[src/rtl/decode_stage_if.sv]
// Handshake and decoded-field bundle between fetch, decode and the register file/ALU.
// The master modport drives fetch, flush and writeback. The slave modport is the decode stage.
interface decode_stage_if #(
  parameter int INST_W    = 16,
  parameter int REG_SEL_W = 3
);
  logic                 flush;
  logic                 in_valid;
  logic                 in_ready;
  logic [INST_W-1:0]    in_inst;
  logic                 out_valid;
  logic                 out_ready;
  logic [REG_SEL_W-1:0] sel_a;
  logic [REG_SEL_W-1:0] sel_b;
  logic [REG_SEL_W-1:0] sel_d;
  logic [INST_W-1:0]    data_imm;
  logic [4:0]           alu_op;
  logic                 reg_d_we;
  logic                 is_jump;
  logic                 is_jumpeq;
  logic                 mem_rd;
  logic                 mem_wr;
  logic                 illegal;
  logic                 wb_valid;
  logic [REG_SEL_W-1:0] wb_sel;
  logic                 hazard;

  modport master (
    output flush, in_valid, in_inst, out_ready, wb_valid, wb_sel,
    input  in_ready, out_valid, sel_a, sel_b, sel_d, data_imm, alu_op,
           reg_d_we, is_jump, is_jumpeq, mem_rd, mem_wr, illegal, hazard
  );

  modport slave (
    input  flush, in_valid, in_inst, out_ready, wb_valid, wb_sel,
    output in_ready, out_valid, sel_a, sel_b, sel_d, data_imm, alu_op,
           reg_d_we, is_jump, is_jumpeq, mem_rd, mem_wr, illegal, hazard
  );
endinterface

[src/rtl/decode_stage.sv]
// Instruction decode with a 2-entry output+skid buffer (one-cycle latency, in_ready registered).
// Define DECODE_HAZARD_EN to enable the RAW/WAW pending-write scoreboard.
module decode_stage #(
  parameter int INST_W    = 16,
  parameter int REG_SEL_W = 3
) (
  input logic          clk,
  input logic          reset,
  decode_stage_if.slave bus
);
  localparam int RD_LSB = INST_W - 4 - REG_SEL_W;
  localparam int F_BIT  = RD_LSB - 1;
  localparam int RA_LSB = F_BIT - REG_SEL_W;
  localparam int RB_LSB = RA_LSB - REG_SEL_W;

  logic              out_full, skid_full;
  logic [INST_W-1:0] out_inst, skid_inst;
  logic              in_acc, out_acc, out_free, hold, vld;

  logic [3:0]           op;
  logic [REG_SEL_W-1:0] rd, ra, rb;
  logic                 f, dec_we;

  assign op     = out_inst[INST_W-1 -: 4];
  assign rd     = out_inst[RD_LSB +: REG_SEL_W];
  assign f      = out_inst[F_BIT];
  assign ra     = out_inst[RA_LSB +: REG_SEL_W];
  assign rb     = out_inst[RB_LSB +: REG_SEL_W];
  assign dec_we = !(op == 4'h7 || op[3:2] == 2'b11);

  assign vld      = out_full && !hold;
  assign in_acc   = bus.in_valid && !skid_full;
  assign out_acc  = vld && bus.out_ready;
  assign out_free = !out_full || out_acc;

  always_ff @(posedge clk or posedge reset) begin
    if (reset) begin
      out_full  <= 1'b0;
      skid_full <= 1'b0;
      out_inst  <= '0;
      skid_inst <= '0;
    end else if (bus.flush) begin
      out_full  <= 1'b0;
      skid_full <= 1'b0;
    end else if (out_free) begin
      // Skid always drains first so order is preserved; in_acc cannot coincide with a full skid.
      if (skid_full) begin
        out_inst  <= skid_inst;
        out_full  <= 1'b1;
        skid_full <= 1'b0;
      end else if (in_acc) begin
        out_inst <= bus.in_inst;
        out_full <= 1'b1;
      end else begin
        out_full <= 1'b0;
      end
    end else if (in_acc) begin
      skid_inst <= bus.in_inst;
      skid_full <= 1'b1;
    end
  end

`ifdef DECODE_HAZARD_EN
  localparam int NUM_REGS = 2 ** REG_SEL_W;
  localparam logic [NUM_REGS-1:0] ONE = {{(NUM_REGS-1){1'b0}}, 1'b1};

  logic [NUM_REGS-1:0] pending, set_mask, clr_mask;
  logic                chk_a, chk_b, chk_d, hit;

  always_comb begin
    chk_a = (op <= 4'h7) || (op >= 4'h9 && op <= 4'hB) || (op == 4'hD);
    chk_b = (op <= 4'h5) || (op == 4'h7) || (op == 4'hD);
    // LOAD merges into rD, register-target JUMP reads rD, and any writer checks WAW.
    chk_d = (op == 4'h8) || (op == 4'hC && !f) || dec_we;
    hit   = (chk_a && pending[ra]) || (chk_b && pending[rb]) || (chk_d && pending[rd]);
  end

  assign hold     = out_full && hit;
  assign set_mask = (out_acc && dec_we) ? (ONE << rd) : '0;
  assign clr_mask = bus.wb_valid ? (ONE << bus.wb_sel) : '0;

  always_ff @(posedge clk or posedge reset) begin
    if (reset) pending <= '0;
    else       pending <= (pending & ~clr_mask) | set_mask;
  end
`else
  assign hold = 1'b0;
  wire unused_wb = &{1'b0, bus.wb_valid, bus.wb_sel};
`endif

  assign bus.in_ready  = !skid_full;
  assign bus.out_valid = vld;
  assign bus.hazard    = hold;
  assign bus.sel_a     = ra;
  assign bus.sel_b     = rb;
  assign bus.sel_d     = rd;
  assign bus.data_imm  = {out_inst[INST_W/2-1:0], out_inst[INST_W/2-1:0]};
  assign bus.alu_op    = {op, f};
  assign bus.reg_d_we  = vld && dec_we;
  assign bus.is_jump   = vld && (op == 4'hC);
  assign bus.is_jumpeq = vld && (op == 4'hD);
  assign bus.mem_rd    = vld && (op == 4'h6);
  assign bus.mem_wr    = vld && (op == 4'h7);
  assign bus.illegal   = vld && (op[3:1] == 3'b111);
endmodule
[src/flat_wrapper.sv]
// flat-port wrapper written by rule: the top's interface ports become plain ports
module decode_stage_flat 
#(
  parameter int INST_W    = 16,
  parameter int REG_SEL_W = 3
)
  (clk, reset, bus_flush, bus_in_valid, bus_in_inst, bus_out_ready, bus_wb_valid, bus_wb_sel, bus_in_ready, bus_out_valid, bus_sel_a, bus_sel_b, bus_sel_d, bus_data_imm, bus_alu_op, bus_reg_d_we, bus_is_jump, bus_is_jumpeq, bus_mem_rd, bus_mem_wr, bus_illegal, bus_hazard);
  decode_stage_if #(.INST_W(INST_W), .REG_SEL_W(REG_SEL_W)) bus_i ();
  input logic clk;
  input logic reset;
  input wire logic [$bits(bus_i.flush)-1:0] bus_flush;
  input wire logic [$bits(bus_i.in_valid)-1:0] bus_in_valid;
  input wire logic [$bits(bus_i.in_inst)-1:0] bus_in_inst;
  input wire logic [$bits(bus_i.out_ready)-1:0] bus_out_ready;
  input wire logic [$bits(bus_i.wb_valid)-1:0] bus_wb_valid;
  input wire logic [$bits(bus_i.wb_sel)-1:0] bus_wb_sel;
  output wire logic [$bits(bus_i.in_ready)-1:0] bus_in_ready;
  output wire logic [$bits(bus_i.out_valid)-1:0] bus_out_valid;
  output wire logic [$bits(bus_i.sel_a)-1:0] bus_sel_a;
  output wire logic [$bits(bus_i.sel_b)-1:0] bus_sel_b;
  output wire logic [$bits(bus_i.sel_d)-1:0] bus_sel_d;
  output wire logic [$bits(bus_i.data_imm)-1:0] bus_data_imm;
  output wire logic [$bits(bus_i.alu_op)-1:0] bus_alu_op;
  output wire logic [$bits(bus_i.reg_d_we)-1:0] bus_reg_d_we;
  output wire logic [$bits(bus_i.is_jump)-1:0] bus_is_jump;
  output wire logic [$bits(bus_i.is_jumpeq)-1:0] bus_is_jumpeq;
  output wire logic [$bits(bus_i.mem_rd)-1:0] bus_mem_rd;
  output wire logic [$bits(bus_i.mem_wr)-1:0] bus_mem_wr;
  output wire logic [$bits(bus_i.illegal)-1:0] bus_illegal;
  output wire logic [$bits(bus_i.hazard)-1:0] bus_hazard;
  assign bus_i.flush = bus_flush;
  assign bus_i.in_valid = bus_in_valid;
  assign bus_i.in_inst = bus_in_inst;
  assign bus_i.out_ready = bus_out_ready;
  assign bus_i.wb_valid = bus_wb_valid;
  assign bus_i.wb_sel = bus_wb_sel;
  assign bus_in_ready = bus_i.in_ready;
  assign bus_out_valid = bus_i.out_valid;
  assign bus_sel_a = bus_i.sel_a;
  assign bus_sel_b = bus_i.sel_b;
  assign bus_sel_d = bus_i.sel_d;
  assign bus_data_imm = bus_i.data_imm;
  assign bus_alu_op = bus_i.alu_op;
  assign bus_reg_d_we = bus_i.reg_d_we;
  assign bus_is_jump = bus_i.is_jump;
  assign bus_is_jumpeq = bus_i.is_jumpeq;
  assign bus_mem_rd = bus_i.mem_rd;
  assign bus_mem_wr = bus_i.mem_wr;
  assign bus_illegal = bus_i.illegal;
  assign bus_hazard = bus_i.hazard;
  decode_stage #(.INST_W(INST_W), .REG_SEL_W(REG_SEL_W)) u_core (.clk(clk), .reset(reset), .bus(bus_i));
endmodule
[config.mk]
export PLATFORM = asap7
export DESIGN_NAME = decode_stage_flat
export DESIGN_NICKNAME = d
export VERILOG_FILES = /design/src/rtl/decode_stage_if.sv /design/src/rtl/decode_stage.sv /design/src/flat_wrapper.sv
export SDC_FILE = /design/constraint.sdc
export NUM_CORES = 1
export LEC_CHECK = 0
export BUFFER_PORTS_ARGS = -buffer_cell BUFx2_ASAP7_75t_R
export CORE_MARGIN = 1
export CORE_UTILIZATION = 25
export CORNER = TC
export DETAILED_ROUTE_END_ITERATION = 7
export GPL_TIMING_DRIVEN = 1
export PLACE_DENSITY = 0.58
export SETUP_SLACK_MARGIN = 20.0
export SLEW_MARGIN = 0
export SYNTH_ARGS = -nofsm -noshare
export SYNTH_HDL_FRONTEND = slang
export SYNTH_SLANG_ARGS = --single-unit
[constraint.sdc]
# times in ps, capacitances in fF
create_clock -name clk -period 400 [get_ports clk]
set_input_delay 120 -clock clk [delete_from_list [all_inputs] [get_ports clk]]
set_output_delay 120 -clock clk [all_outputs]
set_load 5 [all_outputs]
==> flow_metrics.env, run 1 <==
export IMPL_synth_cells=197
export IMPL_arrival_ps=242
export IMPL_slew_headroom=0.658
export IMPL_fin_area_um2=34.0
export IMPL_reg2reg_depth=5
export IMPL_critPathBufInv=2
export IMPL_insertion_delay_ps=50
export IMPL_hpwl_um=363
export IMPL_clkTransAtPathRegs_ps=30
export IMPL_fmax_ghz=2.76
export IMPL_finClkSkew_ps=3.96
export IMPL_yosysSeqAreaShare=0.463
export IMPL_cts_tree="done"
export IMPL_drt_pass1_iter_count=3
export IMPL_finalSetupViolCount=0
export IMPL_drtIter0Drc=32
export IMPL_p_per_area_nw_per_um2=8360
export IMPL_ioPinCount=64
export IMPL_wirelength_um=499
export IMPL_grt_first_pass_wirelength_um=825
export IMPL_postCtsSetupBuffers=0
export IMPL_ir_worst_vdd_uv=2190
export IMPL_whs_ps=56.1
export IMPL_min_period_ps=362
export IMPL_p_leak_uw=0.0221
export IMPL_wl_m2_um=193
export IMPL_end_kind="output pin"
export IMPL_crit_path_start_kind="flop"
export IMPL_cpMostUsedCell="OR3x1"
export IMPL_synth_seq_cells=34
export IMPL_vias=1871
export IMPL_yosysUniqueCellTypes=22
export IMPL_ant_nets=0
export IMPL_cts_hold_buf=0
export IMPL_die_w_um=12.6
export IMPL_drv_cap=0
export IMPL_wl_m3_um=237
export IMPL_netlist_area_um2=27.9
export IMPL_grt_overflow=0
export IMPL_route_detailed_drc=0
export IMPL_cp_required_ps=280
export IMPL_worst_slew_pin_slew_ps=110
export IMPL_yosys_warnings=1
export IMPL_vias_per_cell=5.35
export IMPL_min_period_over_period=0.906
export IMPL_rsz0062_at_grt="no"
export IMPL_worstHoldPathCells=1
export IMPL_status="complete, no violations"
export IMPL_critical_path_max_stage_delay_ps=85
export IMPL_htreeDepth=2
export IMPL_clockRootBuffer="BUFx2"
export IMPL_cts_resized=0
export IMPL_critPathKind="flop to output pin"
export IMPL_die_area_um2=158
export IMPL_nNetsFinal=299
export IMPL_crit_family="flip-flops"
export IMPL_die_y_um=12.6
export IMPL_first_global_vias=1811
export IMPL_cp_depth=4
export IMPL_drive_gt1_frac=0.405
export IMPL_wl_m4_um=40
export IMPL_tns_ps=0
export IMPL_grt_use_total=0.0397
export IMPL_port_buffers=58
export IMPL_place_area_um2=33.5
export IMPL_start_util=0.258
export IMPL_drv_slew=0
export IMPL_cts_buffer_depth=2
export IMPL_fin_total_pwr_uw=285
export IMPL_gp_congestion=0.494
export IMPL_grt_max_degree=35
export IMPL_clock_sinks=34
export IMPL_hold_violations=0
export IMPL_coreArea_um2=108
export IMPL_diodes=0
export IMPL_cts_buffers=5
export IMPL_cpMaxStageDelayCell="DFFASRHQNx1"
export IMPL_avgRoutedWirePerCell_um=1.43
export IMPL_hp_class="flop to flop"
export IMPL_cp_max_fo=6
export IMPL_avgSynthCellArea_um2=0.141
export IMPL_rows=38
export IMPL_area_growth_pct=22.1
export IMPL_worstPathCellList="OR3x1 > OR3x1 > INVx1 > BUFx2"
-- final cells by class --
type / instances / area (um^2)
Clock buffer: 7 / 0.510
Sequential cell: 34 / 12.9
Tie cell: 35 / 1.53
Inverter: 25 / 1.15
Multi-Input combinational cell: 110 / 11.0
Fill cell: 546 / 74.0
Tap cell: 76 / 2.22
Timing Repair Buffer: 63 / 4.72
-- cell usage in the layout (no fill, tap or decap) --
master	instances
BUFx2	65
TIEHIx1	34
INVx1	22
AOI21x1	30
OR2x2	16
NOR2x1	1
BUFx3	4
INVx2	2
DFFASRHQNx1	34
OA211x2	1
TIELOx1	1
OA21x2	20
INVx3	1
AO221x2	1
NAND2x1	33
OR5x1	2
BUFx6f	1
AO21x1	1
OR3x1	3
AND5x1	2
-- cells by family (layout without fill, tap and decap cells) --
family,Yosys count,count (layout),share of synthesized area
DFF,34,34,0.463
and+or+nand+nor,57,57,0.183
other,2,35,0.00314
AOI/OAI and AO/OA,53,53,0.211
buffers and inverters,51,95,0.140
-- where the power goes --
part,switching (uW),internal [uW],leakage (uW),total (uW)
sequential,18.1,116,0.00643,134
clock,31.7,17.7,0.000477,49.3
combinational,59.6,42.0,0.0152,102
total,109,175,0.0221,285
-- Yosys cell counts (all sizes together) --
cell	n	area, um^2
AO21	1	0.0875
AO221	1	0.146
OA211	1	0.117
DFFASRHQN	34	12.9
NAND2	33	2.89
TIELO	1	0.0437
OR3	3	0.262
TIEHI	1	0.0437
BUF	26	2.74
AOI21	30	3.50
OR5	2	0.233
NOR2	1	0.0875
OA21	20	2.04
AND5	2	0.233
INV	25	1.15
OR2	16	1.40
-- through the flow --
| stage | setup WS [ps] | utilization | std cells |
|---|---|---|---|
| after floorplan | 98.7 | - | 230 |
| after global placement | 77.4 | 0.310 | 343 |
| after detailed placement | 77.8 | 0.310 | 343 |
| after CTS | 34.8 | 0.315 | 350 |
| after global routing | 25.7 | 0.315 | 350 |
| final | 37.6 | 0.315 | 350 |
-- sequential cells by signal (all words and copies together) (netlist names) --
| name | count |
|---|---|
| u_core.out_inst | 16 |
| u_core.skid_inst | 16 |
| u_core.skid_full | 1 |
| u_core.out_full | 1 |
-- final timing paths --
path,startpoint,endpoint,slack [ps]
max,u_core.out_full,bus_is_jumpeq,38
min,u_core.out_inst[4],u_core.out_inst[4],56
max reg2reg,u_core.out_full,u_core.out_inst[8],127
min reg2reg,u_core.out_inst[4],u_core.out_inst[4],56
max in group asynchronous,reset,u_core.out_inst[12],267
min in group asynchronous,reset,u_core.out_inst[8],100
-- worst register-to-register path, stage by stage, from the launching register on --
cell	delay, ps
DFFASRHQNx1	85
INVx3	20
AO221x2	70
BUFx3	49
AOI21x1	18
AOI21x1	14
-- metal layers --
| metal | part of all wire | GRT usage | vias to the layer above |
|---|---|---|---|
| M1 | - | - | 726 |
| M2 | 0.39 | 0.0802 | 1015 |
| M3 | 0.47 | 0.0765 | 91 |
| M4 | 0.080 | 0.0197 | 39 |
| M5 | 0.054 | 0.0188 | 0 |
| M6 | 0 | 0 | 0 |
| M7 | 0 | 0 | - |
Power figures use the tool's default switching activity.
==> inputs of run 2 (changes only) <==
--- a/config.mk
+++ b/config.mk
@@ -11,7 +11,7 @@
 export CORNER = TC
 export DETAILED_ROUTE_END_ITERATION = 7
 export GPL_TIMING_DRIVEN = 1
-export PLACE_DENSITY = 0.58
+export PLACE_DENSITY = 0.55
 export SETUP_SLACK_MARGIN = 20.0
 export SLEW_MARGIN = 0
 export SYNTH_ARGS = -nofsm -noshare
==> run 2 against run 1 <==
  * Fmax about the same
  * Sequential power about the same
  * Combinational power about the same
  * Global-route usage increased by 0.12 points
  * Final area decreased by 0.17%
  * Via count decreased by 1.1%
  * Sequential share of layout area increased by 0.065 points
  * Die area unchanged
  * Sequential cell count unchanged
  * Non-clock buffer count decreased by 1
  * Clock power increased by 7.3%
==> flow_metrics.env, run 2 (synthesized netlist as in run 1, its figures left out) <==
export IMPL_wl_m3_um=241
export IMPL_grt_max_degree=35
export IMPL_clock_sinks=34
export IMPL_start_util=0.258
export IMPL_final_common_cell="BUFx2"
export IMPL_finalNonFillerCells=348
export IMPL_first_global_vias=1757
export IMPL_wirelength_um=507
export IMPL_htreeDepth=2
export IMPL_drt_pass1_iter_count=2
export IMPL_rows=38
export IMPL_min_period_over_period=0.906
export IMPL_die_y_um=12.6
export IMPL_fmax_ghz=2.76
export IMPL_critPathKind="flop to output pin"
export IMPL_finalSetupViolCount=0
export IMPL_cpMaxStageDelayCell="DFFASRHQNx1"
export IMPL_port_buffers=58
export IMPL_combPwrFrac=0.352
export IMPL_drive_gt1_frac=0.401
export IMPL_drv_slew=0
export IMPL_final_cell_mix="BUFx2 (63), DFFASRHQNx1 (34), TIEHIx1 (34)"
export IMPL_critical_path_max_stage_delay_ps=85
export IMPL_r2r_slack_ps=137
export IMPL_postCtsSetupBuffers=0
export IMPL_drv_cap=0
export IMPL_hp_class="flop to flop"
export IMPL_grt_use_total=0.0409
export IMPL_wl_m2_um=189
export IMPL_cpMostUsedCell="OR3x1"
export IMPL_arrival_ps=242
export IMPL_slew_headroom=0.623
export IMPL_vias_per_cell=5.32
export IMPL_vias=1851
export IMPL_seq_power_share=0.464
export IMPL_gp_congestion=0.488
export IMPL_reg2reg_from="u_core.out_full"
export IMPL_cts_hold_buf=0
export IMPL_worst_slew_pin_slew_ps=121
export IMPL_clockRootBuffer="BUFx2"
export IMPL_ioPinCount=64
export IMPL_avgRoutedWirePerCell_um=1.46
export IMPL_cts_buffer_depth=2
export IMPL_crit_family="flip-flops"
export IMPL_status="complete, no violations"
export IMPL_hpwl_um=362
export IMPL_cp_required_ps=280
export IMPL_tns_ps=0
export IMPL_place_inst=342
export IMPL_wl_m4_um=45
export IMPL_drtIter0Drc=38
export IMPL_area_growth_pct=21.9
export IMPL_p_per_area_nw_per_um2=8470
export IMPL_die_area_um2=158
export IMPL_whs_ps=55.9
export IMPL_rsz0062_at_grt="no"
export IMPL_fin_area_um2=34.0
export IMPL_internal_power_uw=179
export IMPL_coreArea_um2=108
export IMPL_ant_nets=0
export IMPL_grt_overflow=0
export IMPL_place_area_um2=33.4
export IMPL_nNetsFinal=298
export IMPL_cts_buffers=5
export IMPL_cp_max_fo=6
export IMPL_diodes=0
export IMPL_power_switching_uw=109
export IMPL_ir_worst_vdd_uv=2240
export IMPL_finClkSkew_ps=2.98
export IMPL_p_leak_uw=0.0221
export IMPL_crit_path_start_kind="flop"
export IMPL_insertion_delay_ps=50
export IMPL_end_kind="output pin"
export IMPL_worstHoldPathCells=1
export IMPL_reg2reg_depth=4
export IMPL_critPathBufInv=2
export IMPL_cts_resized=0
export IMPL_power_frac_clock=0.184
export IMPL_r2r_end="u_core.skid_inst[1]"
export IMPL_route_detailed_drc=0
export IMPL_worst_hold_path_endpoint="u_core.out_inst[3]"
export IMPL_min_period_ps=362
export IMPL_clkTransAtPathRegs_ps=30
export IMPL_worstPathCellList="OR3x1 > OR3x1 > INVx1 > BUFx2"
export IMPL_cts_tree="done"
export IMPL_die_w_um=12.6
export IMPL_sw_frac_of_total=0.380
export IMPL_largestRegisters="u_core.out_inst x16, u_core.skid_inst x16"
export IMPL_hold_violations=0
export IMPL_grt_first_pass_wirelength_um=835
export IMPL_hold_start="u_core.out_inst[3]"
-- run 2: cell types whose count changed in the layout (fill, tap and decap cells not counted) --
cell and change:
BUFx2 -2, BUFx3 -1, BUFx8 +1
-- run 2: how the worst max path moves through the flow --
stage	startpoint	endpoint	slack, ps	depth (start not counted)
after floorplan	u_core.out_inst[15]	bus_mem_wr	99	3
after CTS	u_core.out_inst[15]	bus_is_jumpeq	35	4
after global placement	bus_in_valid	u_core.skid_inst[7]	86	6
after global routing	u_core.out_full	bus_is_jumpeq	25	4
after detailed placement	bus_in_valid	u_core.skid_inst[5]	83	6
final	u_core.out_full	bus_is_jumpeq	38	4
-- run 2: area by class of cell --
cell class	instances	area, um^2
timing repair buffer	62	4.64
tap	76	2.22
fill	556	74.1
clock buffer	6	0.539
tie	35	1.53
inverter	25	1.15
sequential	34	12.9
multi-input combinational	110	11.0
-- run 2: layer usage --
metal / global-route usage / vias to the layer above / share of wire
M7: 0 / - / 0
M6: 0 / 0 / 0
M5: 0.0204 / 0 / 0.061
M4: 0.0227 / 44 / 0.089
M3: 0.0801 / 87 / 0.48
M2: 0.0782 / 997 / 0.37
M1: - / 723 / -
-- run 2: through the flow --
| step | utilization | worst slack [ps] | power [uW] |
|---|---|---|---|
| finish | 0.314 | 37.7 | 288 |
| global route | 0.314 | 24.5 | 300 |
| CTS | 0.314 | 35.3 | 291 |
| detailed placement | 0.309 | 83.4 | 239 |
| global placement | 0.309 | 85.5 | 238 |
| floorplan | - | 98.7 | 221 |
-- run 2: power by group through the flow --
stage          clock (uW)  sequential, uW  combinational [uW]
2_1_floorplan           0             135                86.0
3_3_place_gp            0             136                 101
3_5_place_dp            0             137                 102
4_1_cts              55.3             134                 102
5_1_grt              58.6             135                 106
6_report             52.9             134                 101
==> inputs of run 3 (changes only) <==
--- a/config.mk
+++ b/config.mk
@@ -6,12 +6,14 @@
 export NUM_CORES = 1
 export LEC_CHECK = 0
 export BUFFER_PORTS_ARGS = -buffer_cell BUFx2_ASAP7_75t_R
+export CELL_PAD_IN_SITES_DETAIL_PLACEMENT = 0
+export CELL_PAD_IN_SITES_GLOBAL_PLACEMENT = 1
 export CORE_MARGIN = 1
 export CORE_UTILIZATION = 25
 export CORNER = TC
 export DETAILED_ROUTE_END_ITERATION = 7
 export GPL_TIMING_DRIVEN = 1
-export PLACE_DENSITY = 0.55
+export PLACE_DENSITY = 0.64
 export SETUP_SLACK_MARGIN = 20.0
 export SLEW_MARGIN = 0
 export SYNTH_ARGS = -nofsm -noshare
==> run 3 against run 2 <==
  * Sequential share of layout area about the same
  * Sequential cell count unchanged
  * Final cell count up 0.29%
  * Core utilization about the same
  * Sequential power about the same
  * Worst hold slack worse by 0.070 ps
  * Highest routed layer unchanged
  * Fmax down 0.76%
  * First-iteration DRC count down 37%
  * Global-route usage up 0.069 points
  * Final area about the same
==> flow_metrics.env, run 3 (synthesized netlist as in run 1, its figures left out) <==
export IMPL_arrival_ps=245
export IMPL_grt_max_degree=35
export IMPL_reg2reg_from="u_core.skid_full"
export IMPL_rows=38
export IMPL_gp_congestion=0.496
export IMPL_worst_slew_pin_slew_ps=116
export IMPL_fmax_ghz=2.74
export IMPL_p_per_area_nw_per_um2=8390
export IMPL_hold_start="u_core.out_inst[5]"
export IMPL_clock_sinks=34
export IMPL_drt_pass1_iter_count=3
export IMPL_insertion_delay_ps=51
export IMPL_nNetsFinal=298
export IMPL_critPathKind="flop to output pin"
export IMPL_hold_violations=0
export IMPL_place_area_um2=33.4
export IMPL_finalSetupViolCount=0
export IMPL_status="complete, no violations"
export IMPL_ir_worst_vdd_uv=1870
export IMPL_final_cell_mix="BUFx2 (65), DFFASRHQNx1 (34), TIEHIx1 (34)"
export IMPL_drv_cap=0
export IMPL_clkTransAtPathRegs_ps=32
export IMPL_ioPinCount=64
export IMPL_hp_class="flop to flop"
export IMPL_cp_required_ps=280
export IMPL_vias=1863
export IMPL_slew_headroom=0.637
export IMPL_final_common_cell="BUFx2"
export IMPL_die_w_um=12.6
export IMPL_reg2reg_depth=5
export IMPL_grt_overflow=0
export IMPL_end_kind="output pin"
export IMPL_grt_use_total=0.0416
export IMPL_htreeDepth=2
export IMPL_drive_gt1_frac=0.403
export IMPL_vias_per_cell=5.34
export IMPL_diodes=0
export IMPL_area_growth_pct=21.8
export IMPL_grt_first_pass_wirelength_um=872
export IMPL_coreArea_um2=108
export IMPL_r2r_slack_ps=113
export IMPL_cp_max_fo=6
export IMPL_finClkSkew_ps=4.49
export IMPL_worst_hold_path_endpoint="u_core.out_inst[5]"
export IMPL_cts_hold_buf=0
export IMPL_fillers=522
export IMPL_largestRegisters="u_core.out_inst x16, u_core.skid_inst x16"
export IMPL_fin_area_um2=33.9
export IMPL_r2r_end="u_core.skid_inst[3]"
export IMPL_cts_tree="done"
export IMPL_worstPathCellList="OR3x1 > OR3x1 > INVx1 > BUFx2"
export IMPL_route_detailed_drc=0
export IMPL_rsz0062_at_grt="no"
export IMPL_wirelength_um=504
export IMPL_ant_nets=0
export IMPL_cts_buffers=5
export IMPL_drtIter0Drc=24
export IMPL_postCtsSetupBuffers=0
export IMPL_start_util=0.258
export IMPL_cts_resized=0
export IMPL_clockRootBuffer="BUFx2"
export IMPL_worstHoldPathCells=1
export IMPL_crit_path_start_kind="flop"
export IMPL_p_leak_uw=0.0220
export IMPL_die_y_um=12.6
export IMPL_cpMaxStageDelayCell="DFFASRHQNx1"
export IMPL_min_period_ps=365
export IMPL_port_buffers=58
export IMPL_tns_ps=0
export IMPL_die_area_um2=158
export IMPL_min_period_over_period=0.913
export IMPL_cts_buffer_depth=2
export IMPL_avgRoutedWirePerCell_um=1.44
export IMPL_first_global_vias=1918
export IMPL_fin_total_pwr_uw=285
export IMPL_drv_slew=0
export IMPL_hpwl_um=359
export IMPL_critical_path_max_stage_delay_ps=85
export IMPL_cpMostUsedCell="OR3x1"
==> run 3: worst max-delay path by stage <==
stage / from / slack [ps] / end
after global placement: bus_in_valid / 86 / u_core.skid_inst[0]
after floorplan: u_core.out_inst[15] / 99 / bus_mem_wr
after CTS: u_core.out_full / 34 / bus_is_jumpeq
after detailed placement: bus_in_valid / 86 / u_core.skid_inst[3]
final: u_core.out_full / 35 / bus_is_jumpeq
after global routing: u_core.out_full / 23 / bus_is_jumpeq
==> run 3: through the flow <==
stage | worst slack [ps] | hold WS, ps | util | cells
2_1_floorplan | 98.7 | 56.0 | - | 230
3_3_place_gp | 85.6 | 57.9 | 0.309 | 342
6_report | 35.0 | 55.9 | 0.314 | 349
3_5_place_dp | 86.0 | 58.5 | 0.309 | 342
5_1_grt | 23.5 | 57.3 | 0.314 | 349
4_1_cts | 33.6 | 56.8 | 0.314 | 349
==> run 3: power breakdown <==
group | switching [uW] | total, uW | internal (uW)
combinational | 59.4 | 101 | 41.8
clock | 32.5 | 50.2 | 17.7
sequential | 17.9 | 133 | 116
==> run 3: critical path: cells and delay by family (launching register included) <==
family | cells | cell delay (ps)
buffers and inverters | 2 | 35
flip-flops | 1 | 85
AND/OR/NAND/NOR | 2 | 72
==> run 3: layer usage <==
metal  vias to the layer above  GRT usage  wire (um)
M7                           -          0          0
M6                           0          0          0
M5                           0     0.0188         29
M4                          44     0.0170         35
M3                          94     0.0806        242
M2                        1001     0.0878        197
M1                         724          -          -
==> run 3: cell type report <==
| cell class | count | area (um^2) | area share |
|---|---|---|---|
| multi-input combinational | 110 | 11.0 | 0.324 |
| timing repair buffer | 62 | 4.64 | 0.137 |
| sequential | 34 | 12.9 | 0.380 |
| tap | 76 | 2.22 | 0.0653 |
| inverter | 25 | 1.15 | 0.0339 |
| clock buffer | 7 | 0.510 | 0.0150 |
| tie | 35 | 1.53 | 0.0451 |
